`src/rtl/div32_unit.sv`:
```
// Multi-cycle restoring divider (quotient -> ZLo, remainder -> ZHi), one quotient bit per clock.
// Optional abort input when DIV32_ABORT_EN is defined.
module div32_unit #(
  parameter int WIDTH = 32
) (
  input  logic             clock,
  input  logic             clear,
  input  logic             start,
  input  logic             signed_op,
`ifdef DIV32_ABORT_EN
  input  logic             abort,
`endif
  input  logic [WIDTH-1:0] dividend,
  input  logic [WIDTH-1:0] divisor,
  output logic             busy,
  output logic             done,
  output logic             div_by_zero,
  output logic [WIDTH-1:0] quotient,
  output logic [WIDTH-1:0] remainder
);

  localparam int CW = $clog2(WIDTH + 1);
  localparam logic [WIDTH-1:0] ONE = {{(WIDTH-1){1'b0}}, 1'b1};

  typedef enum logic [1:0] {IDLE, RUN, FIX, DONE} state_e;

  state_e           state_q;
  logic             busy_q, done_q, dbz_q;
  logic [WIDTH-1:0] quo_out_q, rem_out_q;
  logic [WIDTH:0]   acc_q;
  logic [WIDTH-1:0] quo_q, dsr_q;
  logic [CW-1:0]    cnt_q;
  logic             neg_quo_q, neg_rem_q;

  logic             abort_w;
  logic [2*WIDTH:0] pair_d;
  logic [WIDTH:0]   diff_d, acc_d;
  logic [WIDTH-1:0] quo_d;
  logic             take_d;

  function automatic logic [WIDTH-1:0] magnitude(input logic [WIDTH-1:0] v, input logic is_signed);
    return (is_signed && v[WIDTH-1]) ? (~v + ONE) : v;
  endfunction

  function automatic logic [WIDTH-1:0] apply_sign(input logic [WIDTH-1:0] v, input logic neg);
    return neg ? (~v + ONE) : v;
  endfunction

`ifdef DIV32_ABORT_EN
  assign abort_w = abort;
`else
  assign abort_w = 1'b0;
`endif

  // One restoring step: shift {acc,quo} left, subtract divisor when it fits.
  always_comb begin
    pair_d = {acc_q, quo_q} << 1;
    diff_d = pair_d[2*WIDTH:WIDTH] - {1'b0, dsr_q};
    take_d = pair_d[2*WIDTH:WIDTH] >= {1'b0, dsr_q};
    acc_d  = take_d ? diff_d : pair_d[2*WIDTH:WIDTH];
    quo_d  = pair_d[WIDTH-1:0] | {{(WIDTH-1){1'b0}}, take_d};
  end

  // DONE is a one-cycle settle state; done/busy are registered so the pulse follows it.
  always_ff @(posedge clock or negedge clear) begin
    if (!clear) begin
      state_q   <= IDLE;
      busy_q    <= 1'b0;
      done_q    <= 1'b0;
      dbz_q     <= 1'b0;
      quo_out_q <= '0;
      rem_out_q <= '0;
      acc_q     <= '0;
      quo_q     <= '0;
      dsr_q     <= '0;
      cnt_q     <= '0;
      neg_quo_q <= 1'b0;
      neg_rem_q <= 1'b0;
    end else begin
      done_q <= 1'b0;
      if (abort_w && busy_q) begin
        state_q <= IDLE;
        busy_q  <= 1'b0;
      end else begin
        case (state_q)
          IDLE: begin
            if (start) begin
              dsr_q     <= magnitude(divisor, signed_op);
              quo_q     <= magnitude(dividend, signed_op);
              acc_q     <= '0;
              cnt_q     <= CW'(WIDTH);
              neg_quo_q <= signed_op & (dividend[WIDTH-1] ^ divisor[WIDTH-1]);
              neg_rem_q <= signed_op & dividend[WIDTH-1];
              busy_q    <= 1'b1;
              if (divisor == '0) begin
                quo_out_q <= '1;
                rem_out_q <= dividend;
                dbz_q     <= 1'b1;
                state_q   <= DONE;
              end else begin
                state_q <= RUN;
              end
            end
          end
          RUN: begin
            acc_q <= acc_d;
            quo_q <= quo_d;
            cnt_q <= cnt_q - CW'(1);
            if (cnt_q == CW'(1)) state_q <= FIX;
          end
          FIX: begin
            quo_out_q <= apply_sign(quo_q, neg_quo_q);
            rem_out_q <= apply_sign(acc_q[WIDTH-1:0], neg_rem_q);
            dbz_q     <= 1'b0;
            state_q   <= DONE;
          end
          DONE: begin
            busy_q  <= 1'b0;
            done_q  <= 1'b1;
            state_q <= IDLE;
          end
          default: state_q <= IDLE;
        endcase
      end
    end
  end

  assign busy        = busy_q;
  assign done        = done_q;
  assign div_by_zero = dbz_q;
  assign quotient    = quo_out_q;
  assign remainder   = rem_out_q;

endmodule

```
`config.mk`:
```
export PLATFORM = ihp-sg13g2
export DESIGN_NAME = div32_unit
export DESIGN_NICKNAME = d
export VERILOG_FILES = /design/src/rtl/div32_unit.sv
export SDC_FILE = /design/constraint.sdc
export NUM_CORES = 1
export LEC_CHECK = 0
export ABC_AREA = 1
export BUFFER_PORTS_ARGS = -buffer_cell sg13g2_buf_2
export CAP_MARGIN = 20
export CELL_PAD_IN_SITES_DETAIL_PLACEMENT = 1
export CELL_PAD_IN_SITES_GLOBAL_PLACEMENT = 1
export CORE_MARGIN = 22
export CORE_UTILIZATION = 50
export DETAILED_ROUTE_END_ITERATION = 8
export GPL_TIMING_DRIVEN = 0
export PLACE_DENSITY = 0.93
export RECOVER_POWER = 25
export SLEW_MARGIN = 20
export SYNTH_ARGS = -nofsm -noshare
export SYNTH_HDL_FRONTEND = slang
export SYNTH_SLANG_ARGS = --single-unit
```
`constraint.sdc`:
```
create_clock -name clock -period 8 [get_ports clock]
set_input_delay 0.4 -clock clock [delete_from_list [all_inputs] [get_ports clock]]
set_output_delay 0.4 -clock clock [all_outputs]
set_load 0.01 [all_outputs]
```
`ihp-sg13g2_excerpts/config.mk`:
```
# From ihp-sg13g2/config.mk (excerpt)
# The design's config.mk overrides what is set with ?=.
export DONT_USE_CELLS += \
sg13g2_lgcp_1 \
sg13g2_sighold \
sg13g2_slgcp_1 \
sg13g2_dfrbp_2
export IO_PLACER_V ?= Metal2
export IO_PLACER_H ?= Metal3
export MIN_ROUTING_LAYER    ?= Metal2
export MAX_ROUTING_LAYER    ?= Metal5
```
`ihp-sg13g2_excerpts/tech.lef`:
```
# From ihp-sg13g2/lef/sg13g2_tech.lef (excerpt)
LAYER Metal1
  TYPE ROUTING ;
  DIRECTION HORIZONTAL ;
  PITCH 0.42 ;
  WIDTH 0.16 ;
END Metal1
LAYER Metal2
  TYPE ROUTING ;
  DIRECTION VERTICAL ;
  PITCH 0.48 ;
  WIDTH 0.20 ;
END Metal2
LAYER Metal3
  TYPE ROUTING ;
  DIRECTION HORIZONTAL ;
  PITCH 0.42 ;
  WIDTH 0.20 ;
END Metal3
LAYER Metal4
  TYPE ROUTING ;
  DIRECTION VERTICAL ;
  PITCH 0.48 ;
  WIDTH 0.20 ;
END Metal4
LAYER Metal5
  TYPE ROUTING ;
  DIRECTION HORIZONTAL ;
  PITCH 0.42 ;
  WIDTH 0.20 ;
END Metal5
# From ihp-sg13g2/lef/sg13g2_stdcell.lef (excerpt)
SITE CoreSite
  CLASS CORE ;
  SIZE 0.48 BY 3.78 ;
END CoreSite
```
`ihp-sg13g2_excerpts/setRC.tcl`:
```
# From ihp-sg13g2/setRC.tcl (excerpt)
# kohm/um and pF/um, for estimates until the routed wires are extracted.
set_layer_rc -layer Metal2 -resistance 2.53519E-03 -capacitance 1.69121E-04
set_layer_rc -layer Metal3 -resistance 1.54329E-03 -capacitance 1.82832E-04
set_layer_rc -layer Metal4 -resistance 6.31424E-04 -capacitance 1.66454E-04
set_layer_rc -layer Metal5 -resistance 6.84051E-04 -capacitance 8.57431E-05
set_wire_rc -signal -resistance 2.07259E-03 -capacitance 1.73072E-04
set_wire_rc -clock -resistance 2.48603E-03 -capacitance 1.44812E-04
```
`ihp-sg13g2_excerpts/cells.lib`:
```
/* An excerpt, not the whole library; the values are those that the flow read. It holds, for a
   selection of cell families, the type with the most total area after synthesis of run 1. It also
   covers part of the worst setup path after synthesis of run 1. Delay tables are given for some
   arcs of that path, cut to the rows and columns near its slews and loads. Further tables are
   examples, with their first few index points only. Other cells, attributes and tables are omitted.
   */
/* ihp-sg13g2/lib/sg13g2_stdcell_typ_1p20V_25C.lib */
library (sg13g2_stdcell_typ_1p20V_25C) {
  delay_model : table_lookup;
  capacitive_load_unit (1,pf);
  leakage_power_unit : "1pW";
  time_unit : "1ns";
  voltage_unit : "1V";
  nom_temperature : 25;
  nom_voltage : 1.2;
  operating_conditions (sg13g2_stdcell_typ_1p20V_25C) {
    process : 1;
    temperature : 25;
    voltage : 1.2;
  }
  lu_table_template (TIMING_DELAY_7x7ds1) {
    variable_1 : input_net_transition;
    variable_2 : total_output_net_capacitance;
  }
  power_lut_template (passive_POWER_7x1ds1) {
    variable_1 : input_transition_time;
  }
  cell (sg13g2_buf_4) {
    area : 14.5152;
    pin (X) {
      direction : "output";
      function : "A";
      max_capacitance : 1.2;
      timing () {
        related_pin : "A";
        timing_sense : positive_unate;
        timing_type : combinational;
        cell_fall (TIMING_DELAY_7x7ds1) {
          index_1 ("0.0186, 0.0966, 0.174");
          index_2 ("0.001, 0.0936");
          values ( \
            "0.0624446, 0.126646", \
            "0.0998451, 0.165055", \
            "0.124525, 0.191821" \
          );
        }
      }
    }
    pin (A) {
      direction : "input";
      capacitance : 0.00370215;
      rise_capacitance : 0.0038592;
      fall_capacitance : 0.00354511;
    }
  }
  cell (sg13g2_dfrbpq_1) {
    area : 48.9888;
    cell_leakage_power : 510.516;
    pin (Q) {
      direction : "output";
      function : "IQ";
      max_capacitance : 0.3;
    }
    pin (CLK) {
      direction : "input";
      capacitance : 0.00276968;
      rise_capacitance : 0.00296935;
      fall_capacitance : 0.00253673;
      internal_power () {
        rise_power (passive_POWER_7x1ds1) {
          index_1 ("0.0186, 0.0966, 0.174");
          values ( \
            "0.0110468, 0.0106605, 0.0106869" \
          );
        }
      }
    }
    pin (D) {
      direction : "input";
      capacitance : 0.00141962;
      rise_capacitance : 0.00140953;
      fall_capacitance : 0.00142972;
    }
    pin (RESET_B) {
      direction : "input";
      capacitance : 0.00508666;
      rise_capacitance : 0.00509659;
      fall_capacitance : 0.00507838;
    }
    ff (IQ,IQN) {
      clear : "RESET_B'";
      clocked_on : "CLK";
      next_state : "D";
    }
  }
  cell (sg13g2_inv_1) {
    area : 5.4432;
    pin (Y) {
      direction : "output";
      function : "!(A)";
      max_capacitance : 0.3;
      timing () {
        related_pin : "A";
        timing_sense : negative_unate;
        timing_type : combinational;
        cell_rise (TIMING_DELAY_7x7ds1) {
          index_1 ("0.0186, 0.0966");
          index_2 ("0.001, 0.0234, 0.039");
          values ( \
            "0.0205647, 0.0848969, 0.128137", \
            "0.0398334, 0.127379, 0.172342" \
          );
        }
      }
    }
    pin (A) {
      direction : "input";
      capacitance : 0.00286745;
      rise_capacitance : 0.0029192;
      fall_capacitance : 0.00281571;
    }
  }
  cell (sg13g2_nand2_1) {
    area : 7.2576;
    cell_leakage_power : 81.2456;
    pin (Y) {
      direction : "output";
      function : "!(A*B)";
      max_capacitance : 0.3;
    }
    pin (A) {
      direction : "input";
      capacitance : 0.00288593;
      rise_capacitance : 0.00292764;
      fall_capacitance : 0.00284422;
    }
    pin (B) {
      direction : "input";
      capacitance : 0.00297812;
      rise_capacitance : 0.00309603;
      fall_capacitance : 0.0028602;
    }
  }
  cell (sg13g2_nand2b_1) {
    area : 9.072;
    pin (Y) {
      direction : "output";
      function : "!(!A_N*B)";
      max_capacitance : 0.3;
      timing () {
        related_pin : "A_N";
        timing_sense : positive_unate;
        timing_type : combinational;
        cell_rise (TIMING_DELAY_7x7ds1) {
          index_1 ("0.0186, 0.0966, 0.174");
          index_2 ("0.001, 0.0234");
          values ( \
            "0.0520899, 0.117563", \
            "0.0854411, 0.151485", \
            "0.106475, 0.173123" \
          );
        }
      }
    }
    pin (A_N) {
      direction : "input";
      capacitance : 0.00224218;
      rise_capacitance : 0.0022721;
      fall_capacitance : 0.00221226;
    }
    pin (B) {
      direction : "input";
      capacitance : 0.00302537;
      rise_capacitance : 0.00314371;
      fall_capacitance : 0.00290704;
    }
  }
  cell (sg13g2_nor2_1) {
    area : 7.2576;
    cell_leakage_power : 82.9235;
    pin (Y) {
      direction : "output";
      function : "!(A+B)";
      max_capacitance : 0.3;
    }
    pin (A) {
      direction : "input";
      capacitance : 0.00304068;
      rise_capacitance : 0.00301218;
      fall_capacitance : 0.00306918;
    }
    pin (B) {
      direction : "input";
      capacitance : 0.00291906;
      rise_capacitance : 0.00299277;
      fall_capacitance : 0.00284534;
    }
  }
  cell (sg13g2_nor4_2) {
    area : 21.7728;
    pin (Y) {
      direction : "output";
      function : "!(A+B+C+D)";
      max_capacitance : 0.6;
      timing () {
        related_pin : "D";
        timing_sense : negative_unate;
        timing_type : combinational;
        cell_rise (TIMING_DELAY_7x7ds1) {
          index_1 ("0.0186, 0.0966");
          index_2 ("0.001, 0.0468");
          values ( \
            "0.0622659, 0.339914", \
            "0.0865372, 0.365531" \
          );
        }
      }
    }
    pin (A) {
      direction : "input";
      capacitance : 0.00575888;
      rise_capacitance : 0.00569235;
      fall_capacitance : 0.0058254;
    }
    pin (B) {
      direction : "input";
      capacitance : 0.00571716;
      rise_capacitance : 0.00569981;
      fall_capacitance : 0.0057345;
    }
    pin (C) {
      direction : "input";
      capacitance : 0.00567206;
      rise_capacitance : 0.00570015;
      fall_capacitance : 0.00564397;
    }
    pin (D) {
      direction : "input";
      capacitance : 0.00553397;
      rise_capacitance : 0.00571868;
      fall_capacitance : 0.00534926;
    }
  }
  cell (sg13g2_o21ai_1) {
    area : 9.072;
    cell_leakage_power : 126.64;
    pin (Y) {
      direction : "output";
      function : "!((A1+A2)*B1)";
      max_capacitance : 0.3;
    }
    pin (A1) {
      direction : "input";
      capacitance : 0.00337155;
      rise_capacitance : 0.00346418;
      fall_capacitance : 0.00327892;
    }
    pin (A2) {
      direction : "input";
      capacitance : 0.0033406;
      rise_capacitance : 0.00352754;
      fall_capacitance : 0.00315366;
    }
    pin (B1) {
      direction : "input";
      capacitance : 0.00320963;
      rise_capacitance : 0.00329962;
      fall_capacitance : 0.00311964;
    }
  }
  cell (sg13g2_xnor2_1) {
    area : 14.5152;
    cell_leakage_power : 194.767;
    pin (Y) {
      direction : "output";
      function : "!(A^B)";
      max_capacitance : 0.3;
    }
    pin (A) {
      direction : "input";
      capacitance : 0.00562179;
      rise_capacitance : 0.00565498;
      fall_capacitance : 0.0055886;
    }
    pin (B) {
      direction : "input";
      capacitance : 0.00508831;
      rise_capacitance : 0.00510961;
      fall_capacitance : 0.00506701;
    }
  }
}
```
Word level (Yosys, flattened, before mapping)
Cells that the tools add are included.
{"block": "word_totals", "out_inout_bits": 67, "ff_bits": 173, "in_bits": 68}
{"block": "op_classes", "eq_ne": 7, "n_mux": 27, "add_sub_neg": 6, "n_bitwise": 8, "order_cmp": 1, "reduce_logical": 12}
{"op": "two-way mux 32 bit", "n": 11}
{"op": "one-hot mux 32 bit (2 select lines)", "n": 4}
{"op": "adder 32 x 1 -> 32 bit, second input constant", "n": 4}
{"op": "NOT 32 bit", "n": 4}
{"op": "greater-or-equal comparator 33 x 32 -> 1 bit", "n": 1}
{"op": "zero test 32 bit", "n": 1}
{"op": "bitwise OR 32 x 1 -> 32 bit", "n": 1}
{"op": "subtractor 32 bit", "n": 1}
{"op": "one-hot mux 6 bit (2 select lines)", "n": 1}
{"op": "one-hot mux 2 bit (4 select lines)", "n": 1}
{"op": "AND reduction 2 bit", "n": 4}
{"op": "== test 6 x 1 -> 1 bit, second input constant", "n": 1}
{"op": "two-way mux 2 bit", "n": 3}
{"op": "two-way mux 6 bit", "n": 1}
{"op": "!= test 2 bit, second input constant", "n": 3}
{"op": "nonzero test 2 bit", "n": 3}
{"op": "subtractor 6 x 1 -> 6 bit, second input constant", "n": 1}
{"op": "== test 2 bit, second input constant", "n": 2}
{"op": "two-way mux 1 bit", "n": 4}
{"op": "one-hot mux 1 bit (2 select lines)", "n": 2}
{"op": "AND reduction 3 bit", "n": 1}
{"op": "AND 1 bit", "n": 2}
{"op": "== test 2 x 1 -> 1 bit, second input constant", "n": 1}
{"op": "logical AND 1 bit", "n": 2}
{"op": "other kinds (2)", "n": 2}

Longest topological paths before layout
Gate-level depths: netlist of run 1.
{"block": "depth", "depth_word": 5, "mapped_depth": 41, "depth_no_buf": 38}

Worst setup path after synthesis of run 1
No wires, ideal clock.
{"block": "synth_path", "kind": "input to register", "start": "input divisor[1]", "end": "register rem_out_q[23], in the netlist remainder[23]", "setup_ns": 0.118, "t_arrival_ns": 2.960, "stages": 31, "path_slack_ns": 4.922, "path_buffers": 2, "t_required_ns": 7.882, "path_cell_list": "inv_1 nand3b_1 nand2b_1 nor4_2 nand3b_1 nor2_1 inv_1 nor3_2 nand2b_1 nor2_1 inv_1 nor3_2 nand2b_1 nor2_1 nand2b_1 nor2_1 nand2b_1 nor2_1 inv_1 nor3_2 nand2b_2 nor3_2 inv_1 nor3_2 nand2b_2 nor4_1 nand2b_1 nand2_1 buf_4 buf_4 mux2_1"}
{"item": "start, declared", "line": "14", "rtl": "input logic [WIDTH-1:0] divisor,"}
{"item": "end signal, assigned", "line": "97", "rtl": "rem_out_q <= dividend;"}
{"item": "end signal, assigned", "line": "113", "rtl": "rem_out_q <= apply_sign(acc_q[WIDTH-1:0], neg_rem_q);"}
{"item": "end, declared", "line": "29", "rtl": "logic [WIDTH-1:0] quo_out_q, rem_out_q;"}

Worst setup path after layout of run 1
{"block": "layout_path", "start": "register quo_q[0]", "end": "register quo_out_q[31], in the netlist quotient[31]"}
{"block": "layout_between", "elab_chain_cells": 4}
{"item": "start, declared", "line": "31", "rtl": "logic [WIDTH-1:0] quo_q, dsr_q;"}
{"item": "start signal, assigned", "line": "89", "rtl": "quo_q <= magnitude(dividend, signed_op);"}
{"item": "start signal, assigned", "line": "107", "rtl": "quo_q <= quo_d;"}
{"item": "NOT 32 bit", "line": "46", "rtl": "return neg ? (~v + ONE) : v;"}
{"item": "adder 32 x 1 -> 32 bit", "line": "46"}
{"item": "two-way mux 32 bit", "line": "46"}
{"item": "one-hot mux 32 bit (2 select lines)", "line": "85", "rtl": "case (state_q)"}
{"item": "end signal, assigned", "line": "112", "rtl": "quo_out_q <= apply_sign(quo_q, neg_quo_q);"}
{"item": "end, declared", "line": "29"}
No other way between the ends.
A chain may end at the register's enable or synchronous reset.

Use of the excerpt's cells after synthesis of run 1
{"cell": "dfrbpq_1", "n": 173, "total_area_um2": 8475.1}
{"cell": "o21ai_1", "n": 185, "total_area_um2": 1678.3}
{"cell": "nand2_1", "n": 219, "total_area_um2": 1589.4}
{"cell": "nor2_1", "n": 157, "total_area_um2": 1139.4}
{"cell": "xnor2_1", "n": 71, "total_area_um2": 1030.6}
{"cell": "inv_1", "n": 169, "total_area_um2": 919.9}
{"cell": "nand2b_1", "n": 26, "total_area_um2": 235.9}
{"cell": "buf_4", "n": 13, "total_area_um2": 188.7}
{"cell": "nor4_2", "n": 1, "total_area_um2": 21.8}
{"cell": "other types (24)", "n": 506, "total_area_um2": 5262.3}
{"cell": "all cells", "n": 1520, "total_area_um2": 20541.4}

Cell delays on the worst setup path before layout of run 1
No wires, ideal clock.
{"block": "synth_launch", "kind": "input to register", "input_arrival_ns": 0.4000}
{"cell": "inv_1", "arc": "A to Y", "edges": "fall to rise", "input_transition_ns": 0.0000, "fanout": 2, "output_load_pF": 0.0062, "arc_delay_ns": 0.0296, "out_arrival_ns": 0.4296}
{"cell": "nand3b_1", "arc": "C to Y", "edges": "rise to fall", "input_transition_ns": 0.0296, "fanout": 2, "output_load_pF": 0.0051, "arc_delay_ns": 0.0885, "out_arrival_ns": 0.5182}
{"cell": "nand2b_1", "arc": "A_N to Y", "edges": "fall to fall", "input_transition_ns": 0.0698, "fanout": 3, "output_load_pF": 0.0110, "arc_delay_ns": 0.1270, "out_arrival_ns": 0.6452}
{"cell": "nor4_2", "arc": "D to Y", "edges": "fall to rise", "input_transition_ns": 0.0780, "fanout": 3, "output_load_pF": 0.0091, "arc_delay_ns": 0.1298, "out_arrival_ns": 0.7750}
{"cell": "nand3b_1", "arc": "B to Y", "edges": "rise to fall", "input_transition_ns": 0.1419, "fanout": 2, "output_load_pF": 0.0057, "arc_delay_ns": 0.1230, "out_arrival_ns": 0.8980}
{"cell": "nor2_1", "arc": "B to Y", "edges": "fall to rise", "input_transition_ns": 0.0866, "fanout": 2, "output_load_pF": 0.0059, "arc_delay_ns": 0.0868, "out_arrival_ns": 0.9848}
{"cell": "inv_1", "arc": "A to Y", "edges": "rise to fall", "input_transition_ns": 0.0786, "fanout": 2, "output_load_pF": 0.0086, "arc_delay_ns": 0.0595, "out_arrival_ns": 1.0443}
{"cell": "nor3_2", "arc": "C to Y", "edges": "fall to rise", "input_transition_ns": 0.0433, "fanout": 2, "output_load_pF": 0.0061, "arc_delay_ns": 0.0771, "out_arrival_ns": 1.1214}
{"cell": "nand2b_1", "arc": "B to Y", "edges": "rise to fall", "input_transition_ns": 0.0782, "fanout": 2, "output_load_pF": 0.0057, "arc_delay_ns": 0.0774, "out_arrival_ns": 1.1988}
{"cell": "nor2_1", "arc": "B to Y", "edges": "fall to rise", "input_transition_ns": 0.0528, "fanout": 2, "output_load_pF": 0.0059, "arc_delay_ns": 0.0757, "out_arrival_ns": 1.2745}
{"cell": "inv_1", "arc": "A to Y", "edges": "rise to fall", "input_transition_ns": 0.0727, "fanout": 2, "output_load_pF": 0.0086, "arc_delay_ns": 0.0573, "out_arrival_ns": 1.3318}
{"cell": "nor3_2", "arc": "C to Y", "edges": "fall to rise", "input_transition_ns": 0.0422, "fanout": 2, "output_load_pF": 0.0061, "arc_delay_ns": 0.0768, "out_arrival_ns": 1.4086}
{"cell": "[... 7 more ...]"}
{"cell": "nor3_2", "arc": "C to Y", "edges": "fall to rise", "input_transition_ns": 0.0422, "fanout": 2, "output_load_pF": 0.0087, "arc_delay_ns": 0.0885, "out_arrival_ns": 2.0137}
{"cell": "nand2b_2", "arc": "B to Y", "edges": "rise to fall", "input_transition_ns": 0.0934, "fanout": 3, "output_load_pF": 0.0114, "arc_delay_ns": 0.0752, "out_arrival_ns": 2.0888}
{"cell": "nor3_2", "arc": "C to Y", "edges": "fall to rise", "input_transition_ns": 0.0586, "fanout": 2, "output_load_pF": 0.0059, "arc_delay_ns": 0.0808, "out_arrival_ns": 2.1696}
{"cell": "inv_1", "arc": "A to Y", "edges": "rise to fall", "input_transition_ns": 0.0792, "fanout": 2, "output_load_pF": 0.0086, "arc_delay_ns": 0.0597, "out_arrival_ns": 2.2293}
{"cell": "nor3_2", "arc": "C to Y", "edges": "fall to rise", "input_transition_ns": 0.0434, "fanout": 2, "output_load_pF": 0.0087, "arc_delay_ns": 0.0889, "out_arrival_ns": 2.3182}
{"cell": "nand2b_2", "arc": "B to Y", "edges": "rise to fall", "input_transition_ns": 0.0936, "fanout": 3, "output_load_pF": 0.0087, "arc_delay_ns": 0.0682, "out_arrival_ns": 2.3863}
{"cell": "nor4_1", "arc": "D to Y", "edges": "fall to rise", "input_transition_ns": 0.0516, "fanout": 1, "output_load_pF": 0.0023, "arc_delay_ns": 0.0970, "out_arrival_ns": 2.4833}
{"cell": "nand2b_1", "arc": "A_N to Y", "edges": "rise to rise", "input_transition_ns": 0.1046, "fanout": 2, "output_load_pF": 0.0052, "arc_delay_ns": 0.1000, "out_arrival_ns": 2.5833}
{"cell": "nand2_1", "arc": "A to Y", "edges": "rise to fall", "input_transition_ns": 0.0455, "fanout": 1, "output_load_pF": 0.0036, "arc_delay_ns": 0.0494, "out_arrival_ns": 2.6327}
{"cell": "buf_4", "arc": "A to X", "edges": "fall to fall", "input_transition_ns": 0.0377, "fanout": 8, "output_load_pF": 0.0386, "arc_delay_ns": 0.0978, "out_arrival_ns": 2.7305}
{"cell": "buf_4", "arc": "A to X", "edges": "fall to fall", "input_transition_ns": 0.0442, "fanout": 10, "output_load_pF": 0.0392, "arc_delay_ns": 0.1014, "out_arrival_ns": 2.8318}
{"cell": "mux2_1", "arc": "S to X", "edges": "fall to rise", "input_transition_ns": 0.0448, "fanout": 1, "output_load_pF": 0.0014, "arc_delay_ns": 0.1280, "out_arrival_ns": 2.9599}
{"block": "synth_path_end", "t_arrival_ns": 2.9599, "t_required_ns": 7.8818, "path_slack_ns": 4.9219}

==> flow_metrics.tcl, run 1 <==
set metrics [dict create \
    status "finished with violations" \
    violations "fanout limit" \
    yosysWarnings 1 \
    postCtsSetupRepairBufs 0 \
    fmax_mhz 254.5 \
    grt_max_degree 17 \
    vias 12070 \
    die_y_um 246.7 \
    cpPeakStageDelay_ps 220 \
    start_util 0.5062 \
    end_kind "flop" \
    cap_violations 0 \
    final_layout_size_suffix_gt1_frac 0.1458 \
    clock_sinks 173 \
    post-route-period-util 0.4912 \
    synthToLayoutAreaGrowth_pct 17.13 \
    rsz0062_at_grt "no" \
    cts_max_level 5 \
    grt.total_usage 0.1267 \
    min_path_type "in -> reg" \
    critical_path.slowest_cell "dfrbpq_1" \
    worst_pin_slew_ps 316.3 \
    ctsHoldBuffers 0 \
    fin_util 0.5930 \
    drt-metal2-wl_um 30290 \
    worstPathMaxFanout 4 \
    relSlewSlack 0.8739 \
    peakVddDrop_mv 3.085 \
    synthesis.area_um2 20540 \
    most-common-layout-cells "219 x nand2_1, 185 x o21ai_1, 182 x inv_1" \
    netlist.area_leader.share 0.4126 \
    fp-row-count 53 \
    finalSetupTns_ps 0 \
    num_io_pins 135 \
    crit_arrival_ps 4180 \
    clkTransAtPathRegs_ps 30 \
    fin_ws_ps 4070 \
    synthCells 1520 \
    insertion_delay_ps 380 \
    ctsResizeCount 0 \
    drt_iter0_markers 844 \
    wl_per_cell_um 32.54 \
    layout_commonest_cell "nand2_1" \
    cts_buffers 49 \
    antenna_found_initial 0 \
    p_per_area_nw_per_um2 193.3 \
    cts_root_buffer "buf_8" \
    setup_viol_count_final 0 \
    finClkSkew_ps 16.32 \
    port_buffers 134 \
    drt-total-wl_um 59160 \
    dieArea_um2 60860 \
    grt_pass1_vias 12060 \
    drc 0 \
    multi_input_area_um2 10180 \
    ys_types 33 \
    drv_slew 0 \
    nWellTaps 0 \
    worstPathRequired_ps 8260 \
    finalHoldViolations 0 \
    fill_cells 2930 \
    rr_worst_depth 32 \
    grt_pass1_wl_um 88700 \
    ctsLongestPathBuffers 3 \
    via_per_inst 6.638 \
    critPathLaunchType "flop" \
    syn-mean-instance-area_um2 13.51 \
    gp_congestion 0.5403 \
    fin_crit_ps 3930 \
    metal3_length_um 23800 \
    synth_area_leaders "dfrbpq_1 41%, o21ai_1 8.2%, nand2_1 7.7%, nor2_1 5.5%, nand3_1 5.0%" \
    n_antenna_cell 0 \
    crit_path_frequent_cell "nor2_2" \
    syn_nets 1588 \
    metal4_length_um 5016 \
    cts_tree "done" \
    leakage_uw 0.9548 \
    num-nets-final 1875 \
    place_hpwl_um 44060 \
    final-seq-area_um2 8475 \
    ys_seq_elements 173 \
    overflow 0 \
    core_um2 40580 \
    die_x_um 246.7 \
    synth-seq-area-share 0.4126 \
    synth_top_area_cell "dfrbpq_1" \
    post-place-ws_ps 3879 \
    path_class "reg -> reg" \
    drv_fanout 1 \
    whs_path_depth 3 \
    first_pass_iters 5 \
    final_antenna_net_count 0 \
]
critical path: cells and delay by family, from the launching register on:
family	cells	cell delay [ps]
buffers and inverters	8	540
and+or+nand+nor	18	2450
DFF	1	220
AOI/OAI and AO/OA	6	590
per-stage QoR:
step           hold slack [ps]  instance area (µm²)  total power [µW]  std cells
3_5_place_dp             283.2                22500              3661       1756
4_1_cts                  210.1                24070              4633       1818
6_report                 229.1                24060              4652       1818
2_1_floorplan            268.1                20540              3006       1520
3_3_place_gp             278.2                21760              3482       1654
5_1_grt                  209.4                24060              4894       1818
cell type report:
type | count | share of cell area
Clock buffer | 49 | 0.06251
Timing Repair Buffer | 236 | 0.08083
Inverter | 181 | 0.04185
Buffer | 87 | 0.03672
Clock inverter | 13 | 0.002941
Multi-Input combinational cell | 1079 | 0.4229
Sequential cell | 173 | 0.3522
Yosys cell counts (all sizes together):
| master | instances |
|---|---|
| xor2 | 20 |
| nor2 | 182 |
| and2 | 3 |
| nand4 | 10 |
| nor3 | 33 |
| or2 | 1 |
| inv | 181 |
| nor2b | 15 |
| buf | 87 |
| mux2 | 26 |
| o21ai | 185 |
| a21oi | 105 |
| a21o | 8 |
| nand3 | 114 |
| dfrbpq | 173 |
| nand2b | 28 |
| xnor2 | 71 |
| and3 | 1 |
| nand3b | 15 |
| nor4 | 2 |
| nand2 | 226 |
| a22oi | 34 |
sequential cells by signal, summed over array words and instances (netlist names):
register / count
state_q: 2
cnt_q: 6
acc_q: 32
remainder: 32
quotient: 32
neg_quo_q: 1
busy: 1
neg_rem_q: 1
div_by_zero: 1
quo_q: 32
done: 1
dsr_q: 32
worst paths after layout:
path | slack (ps) | startpoint | to
setup reg to reg | 4070 | quo_q[0] | quotient[31]
hold / removal | 230 | divisor[0] | dsr_q[0]
hold reg to reg | 290 | quotient[29] | quotient[29]
max in group asynchronous | 6490 | clear | quotient[17]
setup / recovery | 4070 | quo_q[0] | quotient[31]
min in group asynchronous | 570 | clear | dsr_q[26]
metal layers:
metal | track usage | share of wire
Metal5 | 0 | 0.00093
Metal4 | 0.01248 | 0.085
Metal3 | 0.1808 | 0.40
Metal2 | 0.3318 | 0.51
kinds of logic (layout without fill, tap and decap cells):
kind of cell | count (synthesis) | in the layout | synth area share
AOI/OAI and AO/OA | 332 | 332 | 0.1518
xor gates and xnor gates | 91 | 91 | 0.06430
buffers and inverters | 268 | 566 | 0.09204
DFF | 173 | 173 | 0.4126
muxes | 26 | 26 | 0.02297
and+or+nand+nor | 630 | 630 | 0.2563
where the power goes:
group	internal (µW)	switching, µW
logic	676	1140
registers	1730	196
clock network	599	306
total	3010	1640
(Power assumes the default switching activity.)
==> inputs of run 2 (changes only) <==
Settings changed: CORE_UTILIZATION 50 to 46, PLACE_DENSITY 0.93 to 0.87.
Clock period 8 ns to 3.94 ns, I/O delays scaled along.
==> run 2 against run 1 <==
The run still ends with fanout limit unresolved. First-iteration DRC count down 11%. Clock skew up 5.7 ps. Register-to-register slack got worse by 3800 ps. Combinational power rose by 100%. Hold slack worse by 200 ps. Sequential power is 100% higher. Worst setup slack got worse by 3800 ps. Core utilization fell by 4.3 points. Non-clock buffer count increased by 4. Global-route usage shrank 1.5 points. Cell count up 0.22%. Wire length down 4.2%. Critical path type unchanged. Critical endpoint unchanged. Largest cell class unchanged.
==> flow_metrics.tcl, run 2 (synthesis gave the netlist of run 1 again) <==
set metrics [dict create \
    fp-row-count 55 \
    drv_fanout 1 \
    fill_cells 3173 \
    startpoint "quo_q[0]" \
    dp.cells 1754 \
    worstPathMaxFanout 4 \
    port_buffers 134 \
    num_io_pins 135 \
    setup_viol_count_final 0 \
    grt.total_usage 0.1122 \
    worst_pin_slew_ps 278.8 \
    r2r_end "quotient[31]" \
    insertion_delay_ps 390 \
    via_per_inst 6.350 \
    crit_arrival_ps 3970 \
    drt_iter0_markers 752 \
    dpl_cell_area_um2 22480 \
    end_kind "flop" \
    finalSetupTns_ps 0 \
    rr_worst_depth 33 \
    ctsHoldBuffers 0 \
    crit_path_frequent_cell "nor2_2" \
    core_um2 43910 \
    drt-total-wl_um 56700 \
    violations "fanout limit" \
    ctsLongestPathBuffers 3 \
    peakVddDrop_mv 7.653 \
    nWellTaps 0 \
    n_antenna_cell 0 \
    leakage_uw 1.171 \
    overflow 0 \
    gp_congestion 0.5174 \
    grt_pass1_vias 11780 \
    reg2reg_from "quo_q[0]" \
    synthToLayoutAreaGrowth_pct 17.53 \
    place_hpwl_um 44180 \
    clock_sinks 173 \
    vias 11570 \
    hp-start "divisor[0]" \
    critical_path.slowest_cell "dfrbpq_1" \
    layout_commonest_cell "nand2_1" \
    cp.depth 33 \
    most-common-layout-cells "218 x nand2_1, 185 x o21ai_1, 182 x inv_1" \
    num-nets-final 1879 \
    clkTransAtPathRegs_ps 30 \
    reg2reg_slack_ps 220 \
    die_y_um 255.3 \
    post-place-ws_ps -4.013 \
    wl_per_cell_um 31.12 \
    path_class "reg -> reg" \
    die_x_um 255.3 \
    cts_tree "done" \
    dieArea_um2 65190 \
    finClkSkew_ps 22.06 \
    cts_max_level 5 \
    finalHoldViolations 0 \
    grt_max_degree 17 \
    p_per_area_nw_per_um2 388.9 \
    worstPathRequired_ps 4190 \
    fin_crit_ps 3719 \
    fmax_mhz 268.9 \
    relSlewSlack 0.8888 \
    drc 0 \
    final_antenna_net_count 0 \
    first_pass_iters 4 \
    cp-endpoint "quotient[31]" \
    cts_root_buffer "buf_8" \
    drv_slew 0 \
    cap_violations 0 \
    final_cells 1822 \
    crit_buf_inv 9 \
    critPathLaunchType "flop" \
    start_util 0.4679 \
    fin_ws_ps 220.9 \
    grt_pass1_wl_um 84320 \
    status "finished with violations" \
    post-route-period-util 0.9439 \
    antenna_found_initial 0 \
    cpPeakStageDelay_ps 230 \
    design_area_um2 24140 \
    fin_total_pwr_uw 9390 \
    final_layout_size_suffix_gt1_frac 0.1526 \
    min_path_type "in -> reg" \
    path_delay_family "simple AND/OR/NAND/NOR gates" \
    cts_buffers 49 \
]
## run 2: how the worst min path moves through the flow
| stage | end | cells after the start | slack (ps) |
|---|---|---|---|
| 2_1_floorplan | cnt_q[5] | 1 | 270 |
| 3_3_place_gp | quotient[4] | 2 | 280 |
| 3_5_place_dp | remainder[0] | 2 | 280 |
| 4_1_cts | dsr_q[0] | 3 | 7 |
| 5_1_grt | quo_q[31] | 3 | 10 |
| 6_report | dsr_q[0] | 3 | 30 |
## run 2: area by class of cell
| class | count | area (µm²) | area share |
|---|---|---|---|
| plain buffers | 87 | 887.2 | 0.03675 |
| clock buffers | 49 | 1504 | 0.06230 |
| clock inverters | 13 | 70.76 | 0.002931 |
| inverters | 181 | 1007 | 0.04171 |
| multi-input cells | 1079 | 10190 | 0.4220 |
| flip-flops and latches | 173 | 8477 | 0.3511 |
| repair buffers | 240 | 2009 | 0.08319 |
## run 2: worst register-to-register path, delay by kind of cell, from the launching register on
family / cells / stage delay [ps]
compound gates: 6 / 560
buf+inv: 9 / 630
flops: 1 / 230
simple gates: 18 / 2170
## run 2: repair_timing
item | in CTS | in global routing
setup buffers | 0 | 4
endpoints found under the setup margin | 0 | 32
gates resized for setup | 0 | 15
## run 2: routing by layer
metal,wire (µm),track usage,vias to the layer above
Metal1,-,-,5698
Metal3,23980,0.1705,410
Metal4,3364,0.006487,4
Metal2,29350,0.2851,5457
Metal5,8,0,-
## run 2: through the flow
| stage | util | hold WS (ps) |
|---|---|---|
| after detailed placement | 0.5121 | 282.2 |
| after global placement | 0.4955 | 277.4 |
| after floorplan | - | 268.1 |
| after CTS | 0.5479 | 6.861 |
| after global routing | 0.5499 | 10.13 |
| final | 0.5499 | 30.51 |
## run 2: report_power, final
group | switching (µW) | internal, µW
registers | 385 | 3520
logic | 2260 | 1400
clock network | 611 | 1220
total | 3250 | 6140
==> inputs of run 3 (changes only) <==
Settings changed: CORE_UTILIZATION 46 to 40, PLACE_DENSITY 0.87 to 0.78.
==> run 3 against run 2 <==
The run still ends with fanout limit unresolved. Largest cell class unchanged. Highest routed layer unchanged. Clock power about the same. Sequential share of layout area up 0.061 points. Hold slack worse by 1.0 ps. Via count down 1.3%. Global-route usage down 1.3 points. Core utilization down 7.2 points. First-iteration DRC count down 9.4%. Sequential cell count unchanged. Critical path depth up 8. Cell count down 0.11%. Combinational power down 1%. Clock skew down 15 ps.
==> flow_metrics.tcl, run 3 (synthesis gave the netlist of run 1 again) <==
set metrics [dict create \
    overflow 0 \
    grtUsagemetal2 0.2483 \
    cts_max_level 5 \
    num_io_pins 135 \
    drv_fanout 1 \
    drt_iter0_markers 681 \
    critical_path.slowest_cell "dfrbpq_1" \
    min_path_type "in -> reg" \
    nWellTaps 0 \
    fp-row-count 59 \
    violations "fanout limit" \
    core_um2 50420 \
    clkTransAtPathRegs_ps 30 \
    insertion_delay_ps 380 \
    post-route-period-util 0.9012 \
    worst_pin_slew_ps 316.6 \
    relSlewSlack 0.8737 \
    finClkSkew_ps 7.392 \
    port_buffers 134 \
    use_metal4 0.001066 \
    cts_buffers 49 \
    path_class "reg -> reg" \
    peakVddDrop_mv 10.39 \
    setup_viol_count_final 0 \
    drc 0 \
    critPathLaunchType "flop" \
    rsz0062_at_grt "no" \
    final_layout_size_suffix_gt1_frac 0.1451 \
    die_y_um 270.6 \
    cap_violations 0 \
    finalSetupTns_ps 0 \
    cts_tree "done" \
    rr_worst_depth 41 \
    start_util 0.4074 \
    first_pass_iters 5 \
    worstPathMaxFanout 8 \
    vias 11410 \
    antenna_found_initial 0 \
    end_kind "flop" \
    n_antenna_cell 0 \
    clock_sinks 173 \
    drt-total-wl_um 56170 \
    num-nets-final 1877 \
    startpoint "acc_q[0]" \
    place_hpwl_um 45530 \
    layout_commonest_cell "nand2_1" \
    most-common-layout-cells "218 x nand2_1, 185 x o21ai_1, 182 x inv_1" \
    leakage_uw 1.594 \
    grt_use_metal3 0.1576 \
    p_per_area_nw_per_um2 386.9 \
    gp_congestion 0.5078 \
    crit_path_frequent_cell "nand2_1" \
    reg2reg_slack_ps 390 \
    ctsLongestPathBuffers 3 \
    dieArea_um2 73240 \
    wl_per_cell_um 30.86 \
    grt_pass1_wl_um 82880 \
    cts_root_buffer "buf_8" \
    synthToLayoutAreaGrowth_pct 17.33 \
    grt_max_degree 17 \
    top_usage_layer "Metal2" \
    die_x_um 270.6 \
    worstPathRequired_ps 4190 \
    status "finished with violations" \
    cp-endpoint "acc_q[28]" \
    fin_util 0.4780 \
    via_per_inst 6.271 \
    drv_slew 0 \
    finalHoldViolations 0 \
    grt_pass1_vias 11520 \
    postCtsSetupRepairBufs 0 \
    final_antenna_net_count 0 \
    crit_arrival_ps 3800 \
    fin_crit_ps 3551 \
    cpPeakStageDelay_ps 200 \
    grt.total_usage 0.09932 \
    fmax_mhz 281.6 \
    reg2reg_from "acc_q[0]" \
    r2r_end "acc_q[28]" \
    fill_cells 3658 \
]
-- run 3: cell count changes in the layout (fill, tap and decap cells not counted), sizes merged --
cell,change
dlygate4sd3,+1
buf,-3
-- run 3: how the worst min path moves through the flow --
stage,start,endpoint,cells past startpoint
global placement,quotient[4],quotient[4],2
floorplan,cnt_q[5],cnt_q[5],1
CTS,divisor[0],dsr_q[0],3
detailed placement,quotient[17],quotient[17],2
finish,dividend[31],quo_q[31],3
global route,dividend[31],quo_q[31],3
-- run 3: cell type report --
class | count | area (µm²) | share of cell area
inverter | 181 | 1007 | 0.04178
multi-input combinational | 1079 | 10180 | 0.4224
clock inverter | 13 | 70.76 | 0.002936
buffer | 87 | 889.1 | 0.03689
clock buffer | 49 | 1504 | 0.06241
timing repair buffer | 238 | 1974 | 0.08190
sequential | 173 | 8477 | 0.3517
-- run 3: where the power goes --
group / switching [µW] / total, µW / internal, µW
registers: 368 / 3890 / 3520
clock network: 611 / 1830 / 1220
logic: 2220 / 3610 / 1390
total: 3200 / 9330 / 6120
-- run 3: stage by stage --
step	cells	power [µW]	area, µm²	setup WS [ps]	hold slack, ps
3_3_place_gp	1654	7152	21760	508.7	279.0
6_report	1820	9326	24100	389.4	29.48
4_1_cts	1819	9334	24080	137.7	5.943
2_1_floorplan	1520	6102	20540	1034	268.1
5_1_grt	1820	9884	24100	8.140	17.96
3_5_place_dp	1757	7469	22510	95.36	279.9
-- run 3: routing by layer --
metal / vias to the layer above / wire length, µm
Metal5: - / 3
Metal4: 2 / 2440
Metal3: 311 / 24880
Metal2: 5412 / 28850
Metal1: 5689 / -
-- run 3: critical path, delay by kind of cell, from the launching register on --
family | cells | cell delay (ps)
and+or+nand+nor | 35 | 2510
buffers and inverters | 5 | 590
DFF | 1 | 200
AOI/OAI and AO/OA | 1 | 130
-- run 3: what timing repair did --
action	in CTS	in global routing
hold endpoints to repair	0	1
setup endpoints to repair	0	27
gates resized for setup	0	13
hold buffers	0	1
